--- src/rtl/lc3b_fetch_pkg.sv ---
// Shared LC-3b types: word, opcode and the fetch FSM state.
// Used by lc3b_fetch (LC3B_FETCH_STATS_EN adds fetch_count).
package lc3b_types;

  typedef logic [15:0] lc3b_word;

  typedef enum logic [3:0] {
    op_br   = 4'b0000,
    op_add  = 4'b0001,
    op_ldb  = 4'b0010,
    op_stb  = 4'b0011,
    op_jsr  = 4'b0100,
    op_and  = 4'b0101,
    op_ldr  = 4'b0110,
    op_str  = 4'b0111,
    op_rti  = 4'b1000,
    op_not  = 4'b1001,
    op_ldi  = 4'b1010,
    op_sti  = 4'b1011,
    op_jmp  = 4'b1100,
    op_shf  = 4'b1101,
    op_lea  = 4'b1110,
    op_trap = 4'b1111
  } lc3b_opcode;

  typedef enum logic [1:0] {
    S_REQ,
    S_DRAIN,
    S_HOLD
  } lc3b_fetch_state;

  function automatic lc3b_word align(
    input lc3b_word a
  );
    return {a[15:1], 1'b0};
  endfunction

endpackage

--- src/rtl/lc3b_fetch_plus2.sv ---
// LC-3b PC incrementer: in + 2, wrapping modulo 2^16.
// Instantiated by lc3b_fetch.
module plus2
  import lc3b_types::*;
(
  input  lc3b_word in,
  output lc3b_word out
);

  assign out = in + 16'd2;

endmodule

--- src/rtl/lc3b_fetch.sv ---
// LC-3b instruction fetch: one outstanding read, redirect, hold.
// LC3B_FETCH_STATS_EN adds a 16-bit handshake counter.
module lc3b_fetch
  import lc3b_types::*;
#(
  parameter lc3b_word RESET_PC = 16'h0000
) (
  input  logic       clk,
  input  logic       reset_n,
  output lc3b_word   mem_address,
  output logic       mem_read,
  input  lc3b_word   mem_rdata,
  input  logic       mem_resp,
  input  logic       redirect_valid,
  input  lc3b_word   redirect_pc,
  output logic       out_valid,
  input  logic       out_ready,
  output lc3b_word   out_ir,
  output lc3b_opcode out_opcode,
`ifdef LC3B_FETCH_STATS_EN
  output lc3b_word   fetch_count,
`endif
  output lc3b_word   out_pc
);

  lc3b_fetch_state state, state_d;
  lc3b_word pc, pc_d, pc_inc;
  lc3b_word pending, pending_d;
  logic load;

  plus2 u_plus2 (
    .in  (pc),
    .out (pc_inc)
  );

  assign mem_address = pc;
  assign mem_read    = reset_n && (state != S_HOLD);
  assign out_valid   = reset_n && (state == S_HOLD);
  assign out_opcode  = lc3b_opcode'(out_ir[15:12]);

  // State, PC, pending redirect and output latch registers
  always_ff @(posedge clk) begin
    if (!reset_n) begin
      state   <= S_REQ;
      pc      <= align(RESET_PC);
      pending <= '0;
      out_ir  <= '0;
      out_pc  <= '0;
    end else begin
      state   <= state_d;
      pc      <= pc_d;
      pending <= pending_d;
      if (load) begin
        out_ir <= mem_rdata;
        out_pc <= pc_inc;
      end
    end
  end

  // Next state; an issued read always completes before refetch
  always_comb begin
    state_d   = state;
    pc_d      = pc;
    pending_d = pending;
    load      = 1'b0;
    unique case (state)
      S_REQ: begin
        if (mem_resp && redirect_valid) begin
          pc_d = align(redirect_pc);
        end else if (mem_resp) begin
          load    = 1'b1;
          pc_d    = pc_inc;
          state_d = S_HOLD;
        end else if (redirect_valid) begin
          pending_d = align(redirect_pc);
          state_d   = S_DRAIN;
        end
      end
      S_DRAIN: begin
        if (redirect_valid)
          pending_d = align(redirect_pc);
        if (mem_resp) begin
          pc_d    = redirect_valid ?
                    align(redirect_pc) : pending;
          state_d = S_REQ;
        end
      end
      S_HOLD: begin
        if (redirect_valid) begin
          pc_d    = align(redirect_pc);
          state_d = S_REQ;
        end else if (out_ready) begin
          state_d = S_REQ;
        end
      end
      default: state_d = S_REQ;
    endcase
  end

`ifdef LC3B_FETCH_STATS_EN
  // Count accepted instructions; discarded ones do not count
  always_ff @(posedge clk) begin
    if (!reset_n)
      fetch_count <= '0;
    else if (out_valid && out_ready && !redirect_valid)
      fetch_count <= fetch_count + 16'd1;
  end
`endif

endmodule

--- config.mk ---
export PLATFORM = ihp-sg13g2
export DESIGN_NAME = lc3b_fetch
export DESIGN_NICKNAME = d
export VERILOG_FILES = /design/src/rtl/lc3b_fetch_pkg.sv /design/src/rtl/lc3b_fetch_plus2.sv /design/src/rtl/lc3b_fetch.sv
export SDC_FILE = /design/constraint.sdc
export NUM_CORES = 1
export LEC_CHECK = 0
export ABC_CLOCK_PERIOD_IN_PS = 1400
export BUFFER_PORTS_ARGS = -buffer_cell sg13g2_buf_4
export CAP_MARGIN = 20
export CELL_PAD_IN_SITES_DETAIL_PLACEMENT = 0
export CELL_PAD_IN_SITES_GLOBAL_PLACEMENT = 1
export CORE_MARGIN = 20
export CORE_UTILIZATION = 42
export DETAILED_ROUTE_END_ITERATION = 7
export GPL_ROUTABILITY_DRIVEN = 1
export PLACE_DENSITY = 0.85
export RECOVER_POWER = 25
export SLEW_MARGIN = 20
export SYNTH_ARGS = -nofsm -noshare
export SYNTH_HDL_FRONTEND = slang
export SYNTH_SLANG_ARGS = --single-unit
--- constraint.sdc ---
create_clock -name clk -period 1.4 [get_ports clk]
set_input_delay 0.28 -clock clk [delete_from_list [all_inputs] [get_ports clk]]
set_output_delay 0.28 -clock clk [all_outputs]
set_load 0.005 [all_outputs]
==> results by group, run 1 <==
Timing
  – Final hold vios: 0
  – Final clock skew: 4.493 ps
  – Setup TNS: 0 ps
  – Max Slew Vio Count: 0
  – Rel. slew slack: 0.8739
  – Peak Freq: just under 800 MHz
  – Slew of the pin with the lowest slew margin: 316.2 ps
  – Tmin final: 1261 ps
  – Max-fanout violation count: 1
  – Final Cycle Share: 0.9009
  – Final setup fails: 0
  – RSZ-0062 raised after global routing: false

Hold path
  – Worst min path class: in2reg
  – Worst hold start: mem_rdata[3]

Final layout
  – Non-filler instance count after layout: 653
  – Share of cells above drive strength 1: 0.1332
  – Synthesis-to-finish area growth: 35.72%
  – Diodes inserted: 0
  – Final nets: 678
  – Fillers: between 800 and 900

Die
  – Cell row count: 32
  – Tap cells: 0
  – Die X: 165.2 µm
  – Core area: between 0.015 and 0.02 mm²
  – Die Ht: 165.2 µm
  – Top Ports: 91
  – Initial core utilization: 0.4361
  – Full die area: between 0.02 and 0.03 mm²

Critical path
  – Critical path class: reg2reg
  – WP data arrival: 1470 ps
  – Critical Path Start Type: register
  – CP startpoint: mem_address[3]$_SDFFE_PN0P_
  – Critical path's largest stage delay: approximately 290 ps
  – RR Startpoint: mem_address[3]$_SDFFE_PN0P_
  – Slowest CP cell: nor4_1
  – Required time of the critical path: 1610 ps
  – CP endpoint kind: register
  – Crit Path Max Fanout: 4
  – Worst-path cell chain: nand4_1 > buf_1 > nor4_1 > xnor2_1 > a21oi_1

GRT
  – First-pass GRT wire length: around 22000 µm
  – Largest net degree at the start of global routing: 17
  – Vias in the first global route: around 3.6k
  – GRT Util Overall: 0.07193
  – Grt ovf: 0
  – Initial antenna violation count: 0

Clocking
  – Clock tree sinks: 66
  – Inserted Clock Buffers: 17
  – H-tree levels: 4
  – CTS Root Cell: buf_4
  – Clock Latency Late Sink: 330 ps
  – Clock transition at path regs: 30 ps
  – CTS tree: done
  – Max Root-Sink Buffers: 2

Detailed routing
  – DR iter-0 viols: roughly 220
  – Final wirelength: 14120 µm
  – Drc violations: 0
  – TritonRoute pass-1 iters: 4
  – Avg WL per Cell: about 22 µm
  – Post-route ant nets: 0
  – Via density per instance: 5.259
  – Vias: roughly 3.4k

Power
  – Final Power: around 4.8 mW
  – Power Dens Cells: roughly 530 mW/mm²
  – Leak: 431.0 nW
  – Peak supply drop: 0.009074 V

Flow run
  – Max Cap Viol: 0

Logic synthesis
  – Count of different cell masters after synthesis: 28
  – Post-Syn Area: 0.006583 mm²
  – Mapped Cells: 446
  – Avg Cell Area, Syn: ~15 µm²
  – Seq/Total Area, Yosys: 0.4912
  – Ys Warns: 1
  – #FFs+latches synth: 66

Placement
  – Dpl hpwl: approximately 11000 µm
  – GPL Wtd Cong: 0.4828
  – Post-Place Cells: 621
  – Input/output buffers: between 80 and 90

Outcome
  – Failing checks: fanout limit
  – Outcome: finished with violations
[final timing paths]
check	to	slack [ps]	cells past startpoint
max	out_pc[14]$_SDFFE_PN0P_	140	5
min	out_ir[3]$_SDFFE_PN0P_	110	3
max reg2reg	out_pc[14]$_SDFFE_PN0P_	140	5
min reg2reg	pending[0]$_SDFFE_PN0P_	280	2
[power breakdown]
| group | internal, mW | total, mW | switching, mW |
|---|---|---|---|
| clock | 0.891 | 1.47 | 0.583 |
| sequential | 2.69 | 2.74 | 0.0504 |
| combinational | 0.266 | 0.541 | 0.275 |
[routing by layer]
| layer | global-route usage | up-vias | routed length, µm |
|---|---|---|---|
| Metal1 | - | 1880 | - |
| Metal2 | 0.1810 | 1510 | 7452 |
| Metal3 | 0.1142 | 44 | 6399 |
| Metal4 | 0 | 0 | 269 |
| Metal5 | 0 | - | 0 |
[flip-flops by register name, indices dropped and copies added (netlist names)]
signal and flops:
pending 16, mem_address 16, out_ir 16, state 2, out_pc 16
[cell families (layout without fill, tap and decap cells)]
group / after synthesis / count (layout) / synth area share
AO/OA/AOI/OAI: 121 / 121 / 0.1742
AND/OR/NAND/NOR: 193 / 193 / 0.2401
XOR/XNOR: 15 / 15 / 0.03308
buffers and inverters: 50 / 192 / 0.06037
other: 1 / 66 / 0.001103
flip-flops: 66 / 66 / 0.4912
[cell type report]
cell class                      instances  area, µm²  area share
Sequential cell                        66       3233      0.3619
Clock buffer                           17      391.9     0.04387
Tie cell                               66      479.0     0.05361
Multi-Input combinational cell        329       2956      0.3308
Timing Repair Buffer                  147       1722      0.1927
Inverter                               14      76.20    0.008530
Clock inverter                         14      76.20    0.008530
[repair_timing]
item / 4_1_cts / 5_1_grt
endpoints found under the setup margin: 0 / 3
setup buffers: 0 / 1
hold buffers: 0 / 0
gates resized for setup: 0 / 1
[cells in the final DEF (no fill, tap or decap), types with 6 or more instances in the layout]
cell and instances:
o21ai_1 49, nand2_1 74, nand2b_1 34, buf_8 17, tiehi 66, nor3_1 10
dfrbpq_1 66, buf_4 64, buf_1 55, a21oi_1 58, nor2_1 39, or2_1 6
a22oi_1 6, xnor2_1 13, dlygate4sd2_1 24, inv_1 28, nand3_1 11
[stage by stage]
stage	utilization	hold WS [ps]	setup WS [ps]	area (µm²)
after floorplan	-	254.7	233.8	7054
after global placement	0.5606	264.1	119.3	8462
after detailed placement	0.5606	272.0	81.23	8462
after CTS	0.5916	100.3	66.60	8930
after global routing	0.5918	101.6	8.827	8934
final	0.5918	114.4	138.8	8934
[worst max-delay path: cells and delay by family, from the launching register on]
| kind | cells | cell delay (ps) |
|---|---|---|
| AOI/OAI and AO/OA | 1 | 90 |
| xor gates and xnor gates | 1 | 160 |
| buffers and inverters | 1 | 140 |
| DFF | 1 | 200 |
| and+or+nand+nor | 2 | 540 |
[cells in the mapped netlist, drive strengths merged]
cell type / instances / area, µm²
nand2: 74 / 537.1
dfrbpq: 66 / 3233
a21oi: 58 / 526.2
o21ai: 49 / 444.5
nor2: 39 / 283.0
buf: 36 / 321.1
nand2b: 34 / 308.4
inv: 14 / 76.20
xnor2: 13 / 188.7
nand3: 11 / 99.79
nor3: 11 / 107.0
a22oi: 6 / 65.09
or2: 6 / 54.43
a221oi: 5 / 72.58
and2: 5 / 45.36
nand4: 4 / 43.55
a21o: 3 / 38.10
nor2b: 3 / 27.22
and3: 2 / 25.40
nor4: 2 / 21.77
xor2: 2 / 29.03
and4: 1 / 14.52
nand3b: 1 / 12.70
tiehi: 1 / 7.258
(Power assumes the default switching activity.)
==> inputs of run 2 (changes only) <==
--- a/config.mk
+++ b/config.mk
@@ -6,15 +6,15 @@
 export NUM_CORES = 1
 export LEC_CHECK = 0
 export ABC_CLOCK_PERIOD_IN_PS = 1400
-export BUFFER_PORTS_ARGS = -buffer_cell sg13g2_buf_4
-export CAP_MARGIN = 20
+export CAP_MARGIN = 0
 export CELL_PAD_IN_SITES_DETAIL_PLACEMENT = 0
 export CELL_PAD_IN_SITES_GLOBAL_PLACEMENT = 1
 export CORE_MARGIN = 20
-export CORE_UTILIZATION = 42
+export CORE_UTILIZATION = 48
 export DETAILED_ROUTE_END_ITERATION = 7
+export DONT_BUFFER_PORTS = 1
 export GPL_ROUTABILITY_DRIVEN = 1
-export PLACE_DENSITY = 0.85
+export PLACE_DENSITY_LB_ADDON = 0.1
 export RECOVER_POWER = 25
 export SLEW_MARGIN = 20
 export SYNTH_ARGS = -nofsm -noshare
==> run 2 against run 1 <==
Compared with the run above: the flow still finishes with violations (fanout limit); critical path depth fell by 1; cell area fell by 15%; via count decreased by 11%; maximum frequency is 1.5% lower; critical path type is now reg2out; critical endpoint is now out_valid; largest cell class unchanged; largest power group unchanged.
==> results by group, run 2 (synthesis gave the netlist of run 1 again) <==
Outcome
  – Outcome: finished with violations (unchanged)
  – Failing checks: fanout limit (unchanged)

Timing
  – Final clock skew: 8.055 ps (was 4.493 ps)
  – Rel. slew slack: 0.8413 (was 0.8739)
  – Slew of the pin with the lowest slew margin: 398.0 ps (was 316.2 ps)
  – RSZ-0062 raised after global routing: false (unchanged)
  – Peak Freq: 780.6 MHz (was 792.9 MHz)
  – Hold_ws: 31.16 ps (was 114.4 ps)
  – Setup TNS: 0 ps (unchanged)
  – Worst setup margin: 119.0 ps (was 138.8 ps)
  – Max-fanout violation count: 1 (unchanged)
  – Final Cycle Share: 0.9150 (was 0.9009)
  – Tmin final: 1281 ps (was 1261 ps)
  – Final hold vios: 0 (unchanged)
  – Final setup fails: 0 (unchanged)
  – Max Slew Vio Count: 0 (unchanged)

Clocking
  – H-tree levels: 4 (unchanged)
  – Clock tree sinks: 66 (unchanged)
  – CTS tree: done (unchanged)
  – Clock Latency Late Sink: 330 ps (about the same)
  – Clock transition at path regs: 30 ps (about the same)
  – Setup bufs post-CTS: 0 (unchanged)
  – Hold bufs inserted after CTS: 0 (unchanged)
  – # resized after CTS: 0 (unchanged)
  – Inserted Clock Buffers: 17 (unchanged)
  – Max Root-Sink Buffers: 2 (unchanged)
  – CTS Root Cell: buf_4 (unchanged)

Detailed routing
  – DR iter-0 viols: 159 (was 215)
  – Via density per instance: 5.524 (was 5.259)
  – Metal4 routed WL: 190 µm (was 269 µm)
  – Vias: 3066 (was 3434)
  – Drc violations: 0 (unchanged)
  – Metal2 WL: 6930 µm (was 7452 µm)
  – Detail Route Metal3 WL: 5940 µm (was 6399 µm)
  – TritonRoute pass-1 iters: 4 (unchanged)
  – Final wirelength: 13060 µm (was 14120 µm)
  – Post-route ant nets: 0 (unchanged)
  – Avg WL per Cell: 23.53 µm (was 21.63 µm)

GRT
  – GRT Util Overall: 0.07317 (was 0.07193)
  – Grt ovf: 0 (unchanged)
  – Initial antenna violation count: 0 (unchanged)
  – Vias in the first global route: 3041 (was 3602)
  – Largest net degree at the start of global routing: 37 (was 17)
  – First-pass GRT wire length: 20040 µm (was 22210 µm)

Critical path
  – Critical path class: reg2out (was reg2reg)
  – Crit Path Max Fanout: 8 (was 4)
  – Critical path's largest stage delay: 210 ps (was 290 ps)
  – Critical Path Start Type: register (unchanged)
  – Worst-path cell chain: inv_1 > buf_1 > nand2_1 > nor2_1 (was nand4_1 > buf_1 > nor4_1 > xnor2_1 > a21oi_1)
  – Worst path bufs/invs: 2 (was 1)
  – CP top delay family: buffers and inverters (was simple AND/OR/NAND/NOR gates)
  – WP data arrival: 1000 ps (was 1470 ps)
  – Slowest CP cell: dfrbpq_1 (was nor4_1)
  – CP endpoint kind: output pin (was register)
  – Worst R2R Setup Slack: 130 ps (was 140 ps)
  – Required time of the critical path: 1120 ps (was 1610 ps)

Final layout
  – Diodes inserted: 0 (unchanged)
  – Synthesis-to-finish area growth: 15.63% (was 35.72%)
  – Most frequent cells in the layout: 74 x nand2_1, 66 x dfrbpq_1, 66 x tiehi (unchanged)
  – Non-filler instance count after layout: 555 (was 653)
  – Most common cell after layout, fill and taps aside: nand2_1 (unchanged)
  – Share of cells above drive strength 1: 0.04685 (was 0.1332)
  – Final nets: 580 (was 678)

Die
  – Tap cells: 0 (unchanged)
  – Die X: 157.1 µm (was 165.2 µm)
  – Die Ht: 157.1 µm (was 165.2 µm)
  – Full die area: 0.02468 mm² (was 0.02729 mm²)
  – Cell row count: 30 (was 32)
  – Initial core utilization: 0.4977 (was 0.4361)
  – Top Ports: 91 (unchanged)
  – Core area: 0.01323 mm² (was 0.01510 mm²)

Placement
  – Post-Place Cells: 524 (was 621)
  – Dpl ws: 111.7 ps (was 81.23 ps)
  – Dpl hpwl: 10240 µm (was 11320 µm)
  – GPL Wtd Cong: 0.4914 (was 0.4828)
  – Input/output buffers: 0 (was 89)

Power
  – Peak supply drop: 0.005693 V (was 0.009074 V)
  – Power Dens Cells: 602.1 mW/mm² (was 532.2 mW/mm²)
  – Leak: 377.0 nW (was 431.0 nW)

Hold path
  – Worst min path class: in2reg (unchanged)

Flow run
  – Max Cap Viol: 0 (unchanged)
[run 2: cell types whose count changed in the layout (fill, tap and decap cells not counted), sizes merged]
cell	before	now
dlygate4sd2	24	0
buf	140	66
[run 2: power by group]
part | switching [mW] | internal [mW]
Clock | 0.573 | 0.890
Sequential | 0.0604 | 2.69
Combinational | 0.218 | 0.151
[run 2: cell type report]
cell class                 count  area, µm²
fill                         755       5616
clock inverter                14      76.20
sequential                    66       3233
tie                           66      479.0
clock buffer                  17      391.9
multi-input combinational    329       2945
timing repair buffer          49      410.1
inverter                      14      76.20
[run 2: path summary, 6_finish.rpt]
| kind | endpoint | startpoint | cells past startpoint |
|---|---|---|---|
| worst max-delay path | out_valid | state[0]$_SDFFE_PN0P_ | 4 |
| worst min-delay path | out_pc[9]$_SDFFE_PN0P_ | reset_n | 1 |
| worst max register to register | mem_address[11]$_SDFFE_PN0P_ | mem_address[7]$_SDFFE_PN0P_ | 6 |
| worst min register to register | pending[0]$_SDFFE_PN0P_ | pending[0]$_SDFFE_PN0P_ | 2 |
[run 2: stage by stage]
stage	total power [mW]	instance area (µm²)	util
after floorplan	3.052	7054	-
after global placement	3.140	7143	0.5401
after detailed placement	3.148	7143	0.5401
after CTS	4.628	7611	0.5754
after global routing	4.766	7611	0.5754
final	4.582	7611	0.5754
[run 2: layer usage]
layer,global-route usage,part of all wire,up-vias
Metal4,0,0.015,0
Metal1,-,-,1685
Metal2,0.1852,0.53,1347
Metal3,0.1155,0.45,34
Metal5,0,0,-
==> inputs of run 3 (changes only) <==
--- a/config.mk
+++ b/config.mk
@@ -5,12 +5,12 @@
 export SDC_FILE = /design/constraint.sdc
 export NUM_CORES = 1
 export LEC_CHECK = 0
-export ABC_CLOCK_PERIOD_IN_PS = 1400
+export ABC_CLOCK_PERIOD_IN_PS = 1650
 export CAP_MARGIN = 0
 export CELL_PAD_IN_SITES_DETAIL_PLACEMENT = 0
 export CELL_PAD_IN_SITES_GLOBAL_PLACEMENT = 1
 export CORE_MARGIN = 20
-export CORE_UTILIZATION = 48
+export CORE_UTILIZATION = 52
 export DETAILED_ROUTE_END_ITERATION = 7
 export DONT_BUFFER_PORTS = 1
 export GPL_ROUTABILITY_DRIVEN = 1
==> constraint.sdc (replaced) <==
create_clock -name clk -period 1.65 [get_ports clk]
set_input_delay 0.33 -clock clk [delete_from_list [all_inputs] [get_ports clk]]
set_output_delay 0.33 -clock clk [all_outputs]
set_load 0.005 [all_outputs]
==> run 3 against run 2 <==
Compared with the run above: the flow still finishes with violations (fanout limit); utilization rose by 3.4 points; clock-buffer cell count did not move; worst hold slack improved by 65 ps; critical path depth did not move; clock power fell by 15%; clock skew fell by 5.1 ps; die area fell by 5.8%; flip-flop and latch count did not move; via count rose by 1.7%; cell count fell by 1.6%; combinational power fell by 22%; largest cell class unchanged.
==> results by group, run 3 (synthesis gave the netlist of run 1 again) <==
Critical path
  – R2R depth: 6 (unchanged)
  – Crit Path Max Fanout: 8 (unchanged)
  – RR Startpoint: mem_address[6]$_SDFFE_PN0P_ (was mem_address[7]$_SDFFE_PN0P_)
  – Critical path class: reg2out (unchanged)
  – Required time of the critical path: 1320 ps (was 1120 ps)
  – Worst R2R Setup Slack: 280 ps (was 130 ps)
  – CP endpoint kind: output pin (unchanged)
  – Critical Path Start Type: register (unchanged)
  – Worst R2R End: mem_address[11]$_SDFFE_PN0P_ (unchanged)
  – WP data arrival: 1040 ps (was 1000 ps)

Outcome
  – Outcome: finished with violations (unchanged)
  – Failing checks: fanout limit (unchanged)

Timing
  – RSZ-0062 raised after global routing: false (unchanged)
  – Final Cycle Share: 0.8306
  – Slew of the pin with the lowest slew margin: 355.2 ps (was 398.0 ps)
  – Peak Freq: 729.6 MHz
  – Setup TNS: 0 ps (unchanged)
  – Rel. slew slack: 0.8583 (was 0.8413)
  – Hold_ws: 96.56 ps (was 31.16 ps)
  – Final clock skew: 2.927 ps (was 8.055 ps)
  – Max-fanout violation count: 1 (unchanged)
  – Final hold vios: 0 (unchanged)
  – Tmin final: 1371 ps
  – Final setup fails: 0 (unchanged)
  – Max Slew Vio Count: 0 (unchanged)

Power
  – Combinational Power Share: 0.075 (was 0.081)
  – Clock power frac: 0.321 (was 0.319)
  – Switching power: 717.6 µW (was 851.3 µW)
  – Flop pwr share: 0.605 (was 0.600)
  – Internal: 3.152 mW (was 3.731 mW)
  – Power Dens Cells: 516.1 mW/mm² (was 602.1 mW/mm²)
  – Peak supply drop: 0.007033 V (was 0.005693 V)
  – Switching part of the total: 0.1854 (was 0.1858)
  – Leak: 329.3 nW (was 377.0 nW)

GRT
  – GRT Util Overall: 0.07436 (was 0.07317)
  – Metal2 Track Usage GR: 0.1804 (was 0.1852)
  – GR Util Metal4: 0.001370 (was 0)
  – Top Usage Layer GRT: Metal2 (unchanged)
  – Vias in the first global route: 3159 (was 3041)
  – Initial antenna violation count: 0 (unchanged)
  – Grt ovf: 0 (unchanged)
  – Metal3 Track Usage GR: 0.1226 (was 0.1155)
  – First-pass GRT wire length: 19810 µm (was 20040 µm)
  – Largest net degree at the start of global routing: 37 (unchanged)

Placement
  – Input/output buffers: 0 (unchanged)
  – Dpl hpwl: 9837 µm (was 10240 µm)
  – GPL Wtd Cong: 0.5022 (was 0.4914)

Clocking
  – Hold bufs inserted after CTS: 0 (unchanged)
  – CTS tree: done (unchanged)
  – Clock tree sinks: 66 (unchanged)
  – Clock transition at path regs: 30 ps (about the same)
  – Clock Latency Late Sink: 330 ps (about the same)
  – Setup bufs post-CTS: 0 (unchanged)
  – CTS Root Cell: buf_4 (unchanged)
  – Inserted Clock Buffers: 17 (unchanged)
  – # resized after CTS: 0 (unchanged)
  – Max Root-Sink Buffers: 2 (unchanged)
  – H-tree levels: 4 (unchanged)

Die
  – Die Ht: 152.5 µm (was 157.1 µm)
  – Cell row count: 29 (was 30)
  – Full die area: 0.02326 mm² (was 0.02468 mm²)
  – Tap cells: 0 (unchanged)
  – Top Ports: 91 (unchanged)
  – Initial core utilization: 0.5346 (was 0.4977)
  – Die X: 152.5 µm (was 157.1 µm)
  – Core area: 0.01231 mm² (was 0.01323 mm²)

Detailed routing
  – Final wirelength: 12580 µm (was 13060 µm)
  – Vias: 3119 (was 3066)
  – Drc violations: 0 (unchanged)
  – Via density per instance: 5.712 (was 5.524)
  – DR iter-0 viols: 141 (was 159)
  – TritonRoute pass-1 iters: 5 (was 4)
  – Post-route ant nets: 0 (unchanged)
  – Avg WL per Cell: 23.04 µm (was 23.53 µm)

Final layout
  – Most common cell after layout, fill and taps aside: nand2_1 (unchanged)
  – Synthesis-to-finish area growth: 13.92% (was 15.63%)
  – Share of cells above drive strength 1: 0.04029 (was 0.04685)
  – Most frequent cells in the layout: 74 x nand2_1, 66 x dfrbpq_1, 66 x tiehi (unchanged)
  – Diodes inserted: 0 (unchanged)
  – Final nets: 571 (was 580)
  – Fillers: 668 (was 755)

Hold path
  – Worst min path class: in2reg (unchanged)
  – Hold EP: out_pc[9]$_SDFFE_PN0P_ (unchanged)
  – Hold Path Depth: 1 (unchanged)
  – Worst hold start: reset_n (unchanged)

Flow run
  – Max Cap Viol: 0 (unchanged)
-- run 3: cell types whose count changed in the layout (fill, tap and decap cells not counted) --
cell / change
buf_1: -5
buf_4: -2
buf_8: -2
-- run 3: final cells by class --
type                            count  area [µm²]  area share
Multi-Input combinational cell    329        2945      0.3927
Inverter                           14       76.20     0.01016
Clock buffer                       17       391.9     0.05226
Sequential cell                    66        3233      0.4312
Tie cell                           66       479.0     0.06388
Timing Repair Buffer               40       297.6     0.03968
Clock inverter                     14       76.20     0.01016
-- run 3: per-layer routing --
layer | wire, µm | up-vias | share of wire
Metal5 | 25 | - | 0.0020
Metal4 | 202 | 4 | 0.016
Metal3 | 6027 | 50 | 0.48
Metal2 | 6325 | 1405 | 0.50
Metal1 | - | 1660 | -
-- run 3: worst max-delay path by stage --
stage / slack [ps] / from / depth (start not counted) / to
floorplan: 430 / redirect_valid / 7 / out_pc[2]$_SDFFE_PN0P_
global placement: 330 / redirect_valid / 6 / out_pc[0]$_SDFFE_PN0P_
detailed placement: 300 / redirect_valid / 6 / out_pc[2]$_SDFFE_PN0P_
CTS: 270 / state[0]$_SDFFE_PN0P_ / 4 / out_valid
global route: 160 / state[0]$_SDFFE_PN0P_ / 4 / out_valid
finish: 280 / state[0]$_SDFFE_PN0P_ / 4 / out_valid
-- run 3: power by group through the flow --
| stage | registers [mW] | clock network, mW | logic, mW |
|---|---|---|---|
| 2_1_floorplan | 2.34 | 0 | 0.245 |
| 3_3_place_gp | 2.36 | 0 | 0.281 |
| 3_5_place_dp | 2.37 | 0 | 0.286 |
| 4_1_cts | 2.34 | 1.27 | 0.288 |
| 5_1_grt | 2.35 | 1.33 | 0.332 |
| 6_report | 2.34 | 1.24 | 0.288 |
-- run 3: worst max-delay path, stage by stage, from the launching register on --
cell	delay, ps
dfrbpq_1	250
inv_1	100
buf_1	180
nand2_1	90
nor2_1	100
-- run 3: stage by stage --
stage / utilization / power [mW] / instance area, µm² / cells / worst slack, ps
detailed placement: 0.5710 / 2.651 / 7031 / 515 / 297.2
CTS: 0.6090 / 3.903 / 7499 / 546 / 269.3
global route: 0.6090 / 4.017 / 7499 / 546 / 156.4
finish: 0.6090 / 3.870 / 7499 / 546 / 279.5
floorplan: - / 2.590 / 7054 / 511 / 433.8
global placement: 0.5710 / 2.645 / 7031 / 515 / 330.8
